## src/rtl/linear_regression_pkg.sv

```systemverilog
// Shared widths, default coefficients and coefficient-select encodings
// for the linear price predictor.
package linear_regression_pkg;

    localparam int SIZE_W  = 16;
    localparam int PRICE_W = 32;
    localparam int SUM_W   = PRICE_W + 1;

    localparam logic [SIZE_W-1:0]  DEFAULT_SLOPE     = 16'd3000;
    localparam logic [PRICE_W-1:0] DEFAULT_INTERCEPT = 32'd50000;
    localparam logic [PRICE_W-1:0] PRICE_MAX         = 32'hFFFF_FFFF;

    typedef enum logic {
        COEF_SLOPE     = 1'b0,
        COEF_INTERCEPT = 1'b1
    } coef_sel_e;

    // Unsigned add with clipping to the all-ones price; bit PRICE_W is the carry.
    function automatic logic [SUM_W-1:0] add_sat(input logic [PRICE_W-1:0] a,
                                                  input logic [PRICE_W-1:0] b);
        logic [SUM_W-1:0] sum;
        sum = {1'b0, a} + {1'b0, b};
        if (sum[PRICE_W]) begin
            return {1'b1, PRICE_MAX};
        end
        return {1'b0, sum[PRICE_W-1:0]};
    endfunction

endpackage

```

## src/rtl/lr_mac_sat.sv

```systemverilog
// Two-stage datapath: registered 16x16 product with its intercept, then a
// saturating 33-bit add into the held price/saturated registers.
module lr_mac_sat
    import linear_regression_pkg::*;
(
    input  logic               clk,
    input  logic               rst,
    input  logic               load_s1,
    input  logic               load_s2,
    input  logic [SIZE_W-1:0]  size,
    input  logic [SIZE_W-1:0]  slope,
    input  logic [PRICE_W-1:0] intercept,
    output logic [PRICE_W-1:0] price,
    output logic               saturated
);

    logic [PRICE_W-1:0] product_reg;
    logic [PRICE_W-1:0] intercept_s1_reg;
    logic [PRICE_W-1:0] price_reg;
    logic               saturated_reg;
    logic [SUM_W-1:0]   sum_next;

    assign sum_next = add_sat(product_reg, intercept_s1_reg);

    // Stage 1: capture product and the intercept that belongs to this sample.
    always_ff @(posedge clk) begin
        if (rst) begin
            product_reg      <= '0;
            intercept_s1_reg <= '0;
        end else if (load_s1) begin
            product_reg      <= PRICE_W'(slope) * PRICE_W'(size);
            intercept_s1_reg <= intercept;
        end
    end

    // Stage 2: update the result only for valid samples; otherwise hold it.
    always_ff @(posedge clk) begin
        if (rst) begin
            price_reg     <= '0;
            saturated_reg <= 1'b0;
        end else if (load_s2) begin
            price_reg     <= sum_next[PRICE_W-1:0];
            saturated_reg <= sum_next[PRICE_W];
        end
    end

    assign price     = price_reg;
    assign saturated = saturated_reg;

endmodule

```

## src/rtl/linear_regression.sv

```systemverilog
// Linear price predictor: price = slope * size + intercept, two-cycle
// latency, one sample per cycle, with runtime-writable coefficients.
module linear_regression
    import linear_regression_pkg::*;
#(
    parameter logic [SIZE_W-1:0]  SLOPE_INIT     = DEFAULT_SLOPE,
    parameter logic [PRICE_W-1:0] INTERCEPT_INIT = DEFAULT_INTERCEPT
)
(
    input  logic               clk,
    input  logic               rst,
    input  logic [SIZE_W-1:0]  size,
    input  logic               in_valid,
    input  logic               coef_we,
    input  logic               coef_sel,
    input  logic [PRICE_W-1:0] coef_data,
    output logic [PRICE_W-1:0] price,
    output logic               out_valid,
    output logic               saturated
);

    logic [SIZE_W-1:0]  slope_reg;
    logic [PRICE_W-1:0] intercept_reg;
    logic               valid_s1_reg;
    logic               out_valid_reg;

    // Coefficient registers; a sample accepted on the write edge still sees the old values.
    always_ff @(posedge clk) begin
        if (rst) begin
            slope_reg     <= SLOPE_INIT;
            intercept_reg <= INTERCEPT_INIT;
        end else if (coef_we) begin
            if (coef_sel == COEF_INTERCEPT) begin
                intercept_reg <= coef_data;
            end else begin
                slope_reg <= coef_data[SIZE_W-1:0];
            end
        end
    end

    // Valid pipeline; reset drops anything in flight.
    always_ff @(posedge clk) begin
        if (rst) begin
            valid_s1_reg  <= 1'b0;
            out_valid_reg <= 1'b0;
        end else begin
            valid_s1_reg  <= in_valid;
            out_valid_reg <= valid_s1_reg;
        end
    end

    lr_mac_sat u_mac_sat (
        .clk       (clk),
        .rst       (rst),
        .load_s1   (in_valid),
        .load_s2   (valid_s1_reg),
        .size      (size),
        .slope     (slope_reg),
        .intercept (intercept_reg),
        .price     (price),
        .saturated (saturated)
    );

    assign out_valid = out_valid_reg;

endmodule

```

## config.mk

```make
export PLATFORM = asap7
export DESIGN_NAME = linear_regression
export DESIGN_NICKNAME = d
export VERILOG_FILES = /design/src/rtl/linear_regression_pkg.sv /design/src/rtl/lr_mac_sat.sv /design/src/rtl/linear_regression.sv
export SDC_FILE = /design/constraint.sdc
export NUM_CORES = 1
export LEC_CHECK = 0
export BUFFER_PORTS_ARGS = -buffer_cell BUFx2_ASAP7_75t_R
export CAP_MARGIN = 20
export CORE_MARGIN = 1.5
export CORE_UTILIZATION = 30
export CORNER = BC
export CTS_BUF_LIST = BUFx2_ASAP7_75t_R
export DETAILED_ROUTE_END_ITERATION = 16
export SLEW_MARGIN = 25
export SYNTH_ARGS = -nofsm -noshare
export SYNTH_HDL_FRONTEND = slang
export SYNTH_SLANG_ARGS = --single-unit
```

## constraint.sdc

```tcl
# times in ps, capacitances in fF
create_clock -name clk -period 1120 [get_ports clk]
set_input_delay 56 -clock clk [delete_from_list [all_inputs] [get_ports clk]]
set_output_delay 56 -clock clk [all_outputs]
set_load 1 [all_outputs]
```

* Word level (Yosys, flattened, before mapping) *
Index checks and enable logic that the tools add are counted.
W data, S select, Z words.

word-level totals
  bits in registers = 147
  latch bits = 0
  memory bits (writable) = 0
  memory bits (read-only) = 0
  output and inout bits = 34
  word-level logic and storage cells = 16
  memories = 0

cells by class
  add/subtract/negate cells = 1
  $mul = 1
  div/mod/pow operators = 0
  order comparisons = 0
  eq/ne operators = 0
  shift operators = 0
  muxes and demuxes = 3
  bitwise logic cells = 1
  reductions and logical operators = 2

operator list
  cell               count
  $mux W33           2
  $add A32 B32 Y33   1
  $mul A16 B16 Y32   1
  $reduce_and A2 Y1  2
  $mux W1            1
  $not A1 Y1         1

* Logic depth before layout (Yosys ltp) *
Gate-level depths: netlist (run 1).

  depth after elaboration = 3
  mapped depth = 26

* Cells and area by module *
Synthesis (run 1) repeated with hierarchy kept, for this count alone.

unflattened totals
  cell total of the unflattened synthesis = 1960
  area total of the unflattened synthesis = 231.574 um^2

modules (own cells, without submodules)
  module             times used  cells an instance  area an instance (um^2)
  lr_mac_sat         1           1730               202.327
  linear_regression  1           230                29.247

* Worst setup path after synthesis (run 1) *
No wires, ideal clock.

  kind = input to register
  start = input size[1]
  end = register u_mac_sat.product_reg[30]
  arrival = 659.1 ps
  required time = 1111.1 ps
  path slack = 452.0 ps
  cell stages on the path = 25
  path buffers = 2
  cells stage by stage = BUFx2 -> BUFx2 -> AND2x2 -> FAx1 -> INVx1 -> FAx1 -> INVx1 -> FAx1 -> INVx1 -> FAx1 -> INVx1 -> FAx1 -> INVx1 -> FAx1 -> OA22x2 -> OR4x1 -> AO21x1 -> OA211x2 -> OR4x1 -> NAND3x1 -> AOI21x1 -> OA211x2 -> MAJx2 -> AND4x1 -> OR3x1

between the ends
  longest elaborated chain between the ends = 1

RTL lines
  element               line                     RTL
  from (decl)           linear_regression.sv:12  input logic [SIZE_W-1:0] size,
  $mul A16 B16 Y32      lr_mac_sat.sv:31         product_reg <= PRICE_W'(slope) * PRICE_W'(size);
  to (signal assigned)  lr_mac_sat.sv:31
  to (decl)             lr_mac_sat.sv:17         logic [PRICE_W-1:0] product_reg;

Every way passes these cells.
A chain may end at the register's enable or synchronous reset.

* Final worst setup path (run 1) *
  start = register slope_reg[14]
  end = register u_mac_sat.product_reg[31]

between the ends
  longest elaborated chain between the ends = 1

RTL lines
  element                 line                     RTL
  from (decl)             linear_regression.sv:22  logic [SIZE_W-1:0] slope_reg;
  from (signal assigned)  linear_regression.sv:36  slope_reg <= coef_data[SIZE_W-1:0];
  $mul A16 B16 Y32        lr_mac_sat.sv:31

Every way passes these cells.

==> out/metrics.csv, run 1 <==
metric,value,unit
vias,15045,
setup TNS,0,ps
Antenna Cells,0,
Slew HR,26.6,%
M2 wire length,2.10,mm
vias in the first global route,13938,
fin crit share,65.4,%
Pins Over Slew Limit,0,
CTS tree,built,
initial DRC count,435,
die width,30.5,um
cell taking the most area after synthesis,DFFHQNx1,
CP Data Arrival Time,784,ps
Final nets,2195,
Resized cells post-CTS,0,
postcts setup bufs,0,
syn_nets,2171,
unrepaired setup endpoints after global routing,no,
"count leader, synth",INVx1,
total global-route track usage,6.11,%
CP Capture Type,flip-flop,
Worst setup SP type,flip-flop,
dpl ws,403,ps
first-pass GRT wire length,7.45,mm
CTS Buf Count,17,
R2R setup slack,387,ps
die area,931,um2
Finish-stage setup viols,0,
Final HPWL DP,3.78,mm
layout cell share with drive strength beyond 1,42.4,%
critical path class,reg -> reg,
top cell type's share of synthesized area,18.9,%
standard-cell rows,101,
num ports,87,
routed wire length,4.67,mm
WP data required,1172,ps
worst clock skew,7.55,ps
Via density,6.78,
"Max FO, Critical Path",18,
filler cell count in the final layout,3478,
Post-DRT Antenna Nets,0,
grt ovf,0,
Syn-to-layout area delta,5.49,%
M4 wire len,440,um
worst-case clock buffer depth,2,
static leakage,168,nW
Initial Util,30.3,%
worst skew pair latency,66,ps
HP Class,in -> reg,
actual slew at the worst max-slew pin,235,ps
die span in y,30.5,um
Max-Cap Viols,0,
H-tree depth,4,
max incr delay on CP,77,ps
fin util,32.0,%
clock root buffer master,BUFx2,
Placer Congestion,0.585,
top_reg_cell synth,DFFHQNx1,
minimum clock period,733,ps
Final Hold Vio Count,0,
ranking of synthesized cells by area,"DFFHQNx1, FAx1, AND2x2",
number of remaining DRC errors,0,
pin count of the biggest net entering global routing,101,
DR WL/cell,2.10,um
Achievable Freq,1360,MHz
# hold bufs at CTS,0,
Sink Count,147,
crit path cell chain,INVx1 > AND2x2 > FAx1 > INVx1 > FAx1 > INVx1 > FAx1 > INVx1 > FAx1 > INVx1 > FAx1 > INVx1 > FAx1 > XOR2x2 > AND2x2 > AND5x1 > AOI211x1 > OAI22x1 > AO21x1 > AO221x1 > AND4x1 > NOR2x1 > OR3x1 > AOI221x1,
"Seq/Total Area, Yosys",18.9,%
Gate Count Post-Synth,1928,
Synth Register Bits,147,
status,"finished, final reports clean",
pwr dens,10000,nW/um2
distinct cell type count after synthesis,35,
slowest library cell on the worst path,FAx1,
Clock transition at path regs,35,ps
Power Total,0.00240,W
first drt pass iteration count,6,
list of most frequent post-synthesis cells,"INVx1, AND2x2, FAx1",
average cell area after synthesis,0.118,um2
Core Region,750,um2
Synth Cell Area,227,um2
Yosys Warn Count,1,
VDD IR-drop max,5960,uV
worst setup margin,387,ps
M3 Wirelength,2.06,mm
Synth async-reset ratio,0,%
IO buf count,86,
==> layout by cell type, fill, tap and decap left out, types with 4 or more instances in the layout <==
master | netlist | layout
OR4x1 | 5 | 5
OA211x2 | 114 | 114
AOI21x1 | 15 | 15
AO21x1 | 58 | 58
OA21x2 | 30 | 30
CKINVDCx5p33 | 0 | 5
OR3x1 | 22 | 22
AOI221x1 | 29 | 29
BUFx3 | 0 | 4
OAI22x1 | 6 | 6
FAx1 | 190 | 190
XOR2x2 | 82 | 82
OA22x2 | 8 | 8
DFFHQNx1 | 147 | 147
INVx2 | 0 | 4
XNOR2x2 | 99 | 99
NOR2x1 | 34 | 34
AND2x2 | 261 | 261
AND3x1 | 30 | 30
AO221x1 | 5 | 5
MAJx2 | 49 | 49
NAND2x1 | 139 | 138
OAI21x1 | 16 | 16
INVx1 | 417 | 416
BUFx2 | 87 | 103
OR2x2 | 57 | 57
AND4x1 | 9 | 9
==> metrics by stage <==
stage                     area [um2]  std cells  hold WS (ps)
final                            240       2218          8.37
after CTS                        239       2216          4.40
after global placement           235       2182          41.4
after global routing             240       2218          1.08
after floorplan                  227       1928          39.6
after detailed placement         235       2184          41.1
==> final timing paths <==
check / startpoint / end / cells past startpoint
max: slope_reg[14] / u_mac_sat.product_reg[31] / 24
min: coef_data[17] / intercept_reg[17] / 2
max reg2reg: slope_reg[14] / u_mac_sat.product_reg[31] / 24
min reg2reg: u_mac_sat.price[9] / u_mac_sat.price[9] / 1
==> area by class of cell <==
type / count / area, um2 / area share (%)
clock buffer: 17 / 1.24 / 0.517
clock inverter: 15 / 2.76 / 1.15
inverter: 417 / 18.3 / 7.62
multi-input combinational: 1275 / 160 / 66.6
sequential: 147 / 42.9 / 17.9
tap: 253 / 7.38 / 3.08
timing repair buffer: 94 / 7.67 / 3.20
==> kinds of logic after synthesis <==
group	after synthesis	share of synthesized area, %
compound gates	293	15.7
xor+xnor	181	12.8
fa+ha+maj	239	19.9
buf+inv	506	10.9
flops	147	18.9
simple gates	562	21.8
==> where the power goes <==
part           internal, W  total, W  leakage [nW]  switching [W]
Clock            0.0000324  0.000121          1.93      0.0000887
Combinational      0.00108   0.00201           143       0.000936
Sequential        0.000240  0.000271          23.3      0.0000303
Total              0.00135   0.00240           168        0.00105
==> worst max-delay path, delay by kind of cell (launching register included) <==
| family | cells | cell delay [ps] |
|---|---|---|
| compound gates | 5 | 100 |
| xor+xnor | 1 | 39 |
| fa+ha+maj | 6 | 250 |
| buf+inv | 6 | 119 |
| flops | 1 | 57 |
| simple gates | 6 | 143 |
==> routing by layer <==
metal / GRT usage, % / share of wire (%) / vias up
M1: - / - / 5603
M2: 16.7 / 45 / 8597
M3: 11.0 / 44 / 800
M4: 1.23 / 9.4 / 45
M5: 0.905 / 1.3 / 0
M6: 0 / 0 / 0
M7: 0 / 0 / -
Note: power is estimated with default switching activity, not from simulation.
==> run 2: changes to the inputs <==
- clock period: 1120 -> 612 ps (I/O delays scaled with it)
==> out/metrics.csv, run 2 (same netlist as run 1, synthesis figures left out) <==
metric,value,unit,change
die span in y,30.5,um,unchanged
VDD IR-drop max,9730,uV,+63%
hold_sp,coef_data[23],,
most frequent cells in the layout,"INVx1, AND2x2, FAx1",,
WP data required,675,ps,-496 ps
worst-case clock buffer depth,2,,unchanged
num ports,87,,unchanged
status,finished with violations,,
register area,42.9,um2,about the same
fin util,34.9,%,+2.9 points
Worst setup SP type,flip-flop,,
Via density,6.51,,-4.1%
Final Hold Vio Count,0,,unchanged
CP Data Arrival Time,687,ps,-98 ps
CTS tree,built,,
vias,15968,,+6.1%
first drt pass iteration count,5,,-1
clock root buffer master,BUFx2,,
critical path class,reg -> reg,,
crit path cell chain,INVx1 > BUFx3 > AND2x2 > XNOR2x2 > XOR2x2 > AND3x1 > FAx1 > XNOR2x2 > FAx1 > BUFx3 > AND2x2 > OAI21x1 > FAx1 > MAJx2 > OA21x2 > OR3x2 > OA211x2 > OR4x1 > NAND3x1 > AOI21x1 > OA211x2 > MAJx2 > AND4x1 > OR3x1,,
die width,30.5,um,unchanged
static leakage,190,nW,+13%
worst setup margin,-11.3,ps,-399 ps
Antenna Cells,0,,unchanged
Syn-to-layout area delta,15.1,%,
Final HPWL DP,3.93,mm,+3.8%
IO buf count,86,,unchanged
HP Class,in -> reg,,
Slew HR,41.6,%,+15 points
initial DRC count,355,,-18%
H-tree depth,4,,unchanged
Initial Util,30.3,%,unchanged
routed wire length,4.76,mm,+2.0%
standard-cell rows,101,,unchanged
DR WL/cell,1.94,um,-7.8%
CP Capture Type,flip-flop,,
Core Region,750,um2,unchanged
"Max FO, Critical Path",13,,-5
number of remaining DRC errors,0,,unchanged
Max-Cap Viols,0,,unchanged
slowest library cell on the worst path,DFFHQNx1,,
total global-route track usage,6.26,%,+0.15 points
unrepaired setup endpoints after global routing,yes,,
fin crit share,102,%,+36 points
family with the most delay on the worst path,simple AND/OR/NAND/NOR gates,,
layout cell share with drive strength beyond 1,49.3,%,+6.9 points
vias in the first global route,15200,,+9.1%
hold_ws,7.36,ps,-1.02 ps
footprint of the multi-input gates,161,um2,+0.66%
Placer Congestion,0.583,,-0.34%
failing checks,negative setup slack,,
Achievable Freq,1600,MHz,+18%
Clock transition at path regs,34,ps,-2 ps
Finish-stage setup viols,7,,+7
Sink Count,147,,unchanged
worst skew pair latency,68,ps,about the same
first-pass GRT wire length,7.74,mm,+3.9%
filler cell count in the final layout,3523,,+1.3%
worst path bufs/invs,3,,-3
Most Frequent Cell on Critical Path,FAx1,,
"leading cell type in the layout, fill and taps excluded",INVx1,,
die area,931,um2,unchanged
minimum clock period,623,ps,-109 ps
Final nets,2431,,+11%
pin count of the biggest net entering global routing,65,,-36%
actual slew at the worst max-slew pin,187,ps,-48.0 ps
Post-DRT Antenna Nets,0,,unchanged
max incr delay on CP,50,ps,-27 ps
grt ovf,0,,unchanged
crit path launch,slope_reg[0],,
Pins Over Slew Limit,0,,unchanged
worst clock skew,8.08,ps,+0.535 ps
CTS Buf Count,17,,unchanged
pwr dens,19700,nW/um2,+96%
worst r2r src,slope_reg[0],,
-- run 2: worst paths after layout --
check,slack (ps),cells past startpoint,to
setup reg to reg,-11,24,u_mac_sat.product_reg[30]
setup / recovery,-11,24,u_mac_sat.product_reg[30]
hold / removal,7,4,intercept_reg[23]
hold reg to reg,43,1,u_mac_sat.price[9]
-- run 2: timing repair --
action	in CTS	in global routing
endpoints found under the setup margin	10	10
pin swaps	53	65
setup buffers	28	19
cloned	1	0
hold buffers	61	10
endpoints found under the hold margin	48	13
gates resized for setup	24	15
-- run 2: layout make-up --
cell class / count / area share [%]
multi-input combinational: 1275 / 61.4
sequential: 147 / 16.4
timing repair buffer: 330 / 11.0
inverter: 417 / 7.05
clock buffer: 18 / 0.502
clock inverter: 14 / 0.809
tap: 253 / 2.82
-- run 2: worst register-to-register path: cells and delay by family, from the launching register on --
| family | cells | stage delay (ps) |
|---|---|---|
| compound gates | 5 | 98 |
| xor+xnor | 3 | 87 |
| fa+ha+maj | 5 | 151 |
| buf+inv | 3 | 67 |
| flops | 1 | 50 |
| simple gates | 8 | 169 |
-- run 2: power by group --
group	total [W]	switching (W)	internal (W)	leakage (nW)
clock	0.000222	0.000161	0.0000612	1.98
combinational	0.00442	0.00187	0.00256	165
sequential	0.000494	0.0000538	0.000440	23.3
total	0.00514	0.00208	0.00306	190
-- run 2: stage by stage --
stage | TNS [ps] | area [um2] | cells | setup WS (ps) | total power, W
global placement | -102 | 246 | 2300 | -27.0 | 0.00465
floorplan | -31.2 | 228 | 1928 | -14.0 | 0.00393
finish | -43.5 | 261 | 2454 | -11.3 | 0.00514
CTS | -48.5 | 258 | 2424 | -13.7 | 0.00506
detailed placement | -138 | 246 | 2302 | -33.1 | 0.00469
global route | -235 | 261 | 2454 | -35.0 | 0.00534
-- run 2: metal layers --
| metal | up-vias | wire, um | global-route usage [%] |
|---|---|---|---|
| M1 | 6077 | - | - |
| M2 | 9078 | 2030 | 16.0 |
| M3 | 747 | 2280 | 12.2 |
| M4 | 66 | 374 | 1.17 |
| M5 | 0 | 73 | 1.02 |
| M6 | 0 | 0 | 0 |
| M7 | - | 0 | 0 |
==> run 3: changes to the inputs <==
- CORE_ASPECT_RATIO: unset -> 0.8
- SETUP_SLACK_MARGIN: unset -> 5.0
- SLEW_MARGIN: 25 -> unset
==> out/metrics.csv, run 3 (same netlist as run 1, synthesis figures left out) <==
metric,value,unit,change
Worst setup SP type,flip-flop,,
Syn-to-layout area delta,13.9,%,
Slew HR,28.8,%,-13 points
"Max FO, Critical Path",6,,-7
CTS Buf Count,17,,unchanged
family with the most delay on the worst path,adder cells,,
failing checks,negative setup slack,,
"leading cell type in the layout, fill and taps excluded",INVx1,,
first-pass GRT wire length,7.95,mm,+2.8%
Antenna Cells,0,,unchanged
hold_sp,in_valid,,
CP Capture Type,flip-flop,,
die width,33.8,um,+11%
worst-case clock buffer depth,2,,unchanged
Achievable Freq,1590,MHz,-0.94%
vias in the first global route,15140,,-0.39%
DR WL/cell,2.02,um,+4.1%
Max-Cap Viols,0,,unchanged
stages on the worst setup path,26,,+8.3%
status,finished with violations,,
die span in y,27.6,um,-9.5%
M3 Wirelength,2.10,mm,-7.9%
first drt pass iteration count,4,,-1
pwr dens,19500,nW/um2,-0.82%
WP data required,677,ps,+2 ps
Post-DRT Antenna Nets,0,,unchanged
worst setup margin,-17.2,ps,-5.92 ps
vias,16077,,+0.68%
die area,932,um2,+0.11%
critical path class,reg -> reg,,
Final nets,2433,,+0.082%
slowest library cell on the worst path,FAx1,,
dpl ws,-19.7,ps,+13.3 ps
num ports,87,,unchanged
fin util,34.7,%,-0.23 points
layout cell share with drive strength beyond 1,49.4,%,about the same
pin count of the biggest net entering global routing,67,,+3.1%
routed wire length,4.91,mm,+3.0%
max incr delay on CP,47,ps,-3 ps
Initial Util,30.4,%,+0.12 points
worst skew pair latency,69,ps,about the same
CP Data Arrival Time,694,ps,+8 ps
IO buf count,86,,unchanged
worst clock skew,6.77,ps,-1.31 ps
M4 wire len,475,um,+27%
clock root buffer master,BUFx2,,
standard-cell rows,90,,-11%
HP Class,in -> reg,,
static leakage,187,nW,-1.7%
Worst Reg-to-Reg Cells,26,,+8.3%
Core Region,747,um2,-0.39%
Via density,6.62,,+1.8%
Final Hold Vio Count,0,,unchanged
most frequent cells in the layout,"INVx1, AND2x2, BUFx2",,
initial DRC count,340,,-4.2%
Min-Delay Endpoint,u_mac_sat.intercept_s1_reg[26],,
R2R setup slack,-17,ps,-6 ps
minimum clock period,629,ps,+5.92 ps
grt ovf,0,,unchanged
Sink Count,147,,unchanged
Final HPWL DP,4.03,mm,+2.6%
fin crit share,103,%,+0.97 points
FF-to-FF End,u_mac_sat.product_reg[30],,
Clock transition at path regs,33,ps,about the same
Finish-stage setup viols,5,,-2
Hold Path Depth,2,,-2
worst path bufs/invs,8,,+5
unrepaired setup endpoints after global routing,yes,,
M2 wire length,2.26,mm,+11%
number of remaining DRC errors,0,,unchanged
total global-route track usage,6.48,%,+0.23 points
Placer Congestion,0.587,,+0.69%
Pins Over Slew Limit,0,,unchanged
actual slew at the worst max-slew pin,228,ps,+41.2 ps
worst r2r src,slope_reg[3],,
CTS tree,built,,
H-tree depth,4,,unchanged
VDD IR-drop max,13700,uV,+41%
## run 3: changes by cell type in the layout (fill, tap and decap cells not counted), sizes merged
cell and delta:
BUF +2, CKINVDC -1
## run 3: how the worst max path moves through the flow
| stage | from | endpoint | slack (ps) |
|---|---|---|---|
| 5_1_grt | slope_reg[12] | u_mac_sat.product_reg[30] | -46 |
| 3_3_place_gp | size[3] | u_mac_sat.product_reg[31] | -17 |
| 6_report | slope_reg[3] | u_mac_sat.product_reg[30] | -17 |
| 2_1_floorplan | slope_reg[14] | u_mac_sat.product_reg[30] | -14 |
| 4_1_cts | slope_reg[12] | u_mac_sat.product_reg[30] | -16 |
| 3_5_place_dp | size[2] | u_mac_sat.product_reg[31] | -20 |
## run 3: what timing repair did
item / 4_1_cts / 5_1_grt
pin swaps: 36 / 17
endpoints found under the hold margin: 48 / 16
setup buffers: 17 / 3
endpoints found under the setup margin: 9 / 11
hold buffers: 76 / 12
gates cloned: 1 / 0
resized for setup: 20 / 0
## run 3: metal layers
layer / up-vias / share of wire, % / track usage [%]
M6: 2 / 0 / 0
M2: 9155 / 46 / 17.8
M5: 2 / 1.3 / 1.10
M1: 6082 / - / -
M4: 65 / 9.7 / 1.72
M7: - / 0.041 / 0.0359
M3: 771 / 43 / 11.2
## run 3: report_power, final
group	switching (W)	total [W]	internal, W
Clock	0.000149	0.000202	0.0000534
Sequential	0.0000536	0.000493	0.000440
Combinational	0.00186	0.00435	0.00248
Total	0.00207	0.00504	0.00298
## run 3: per-stage QoR
step	std cells	hold WS [ps]	instance area, um2	power [W]	TNS [ps]
floorplan	1928	39.6	228	0.00393	-31.2
global placement	2289	41.2	247	0.00468	-64.0
detailed placement	2290	41.0	247	0.00472	-84.8
CTS	2414	0.373	258	0.00504	-53.0
global route	2428	0.243	259	0.00526	-304
finish	2428	8.12	259	0.00504	-43.8
## run 3: cell type report
type                    count  area (um2)
clock buffers              18        1.31
clock inverters            13        1.49
fillers                  3467         488
inverters                 417        18.5
multi-input cells        1275         160
flip-flops and latches    147        42.9
well taps                 226        6.59
repair buffers            332        28.0
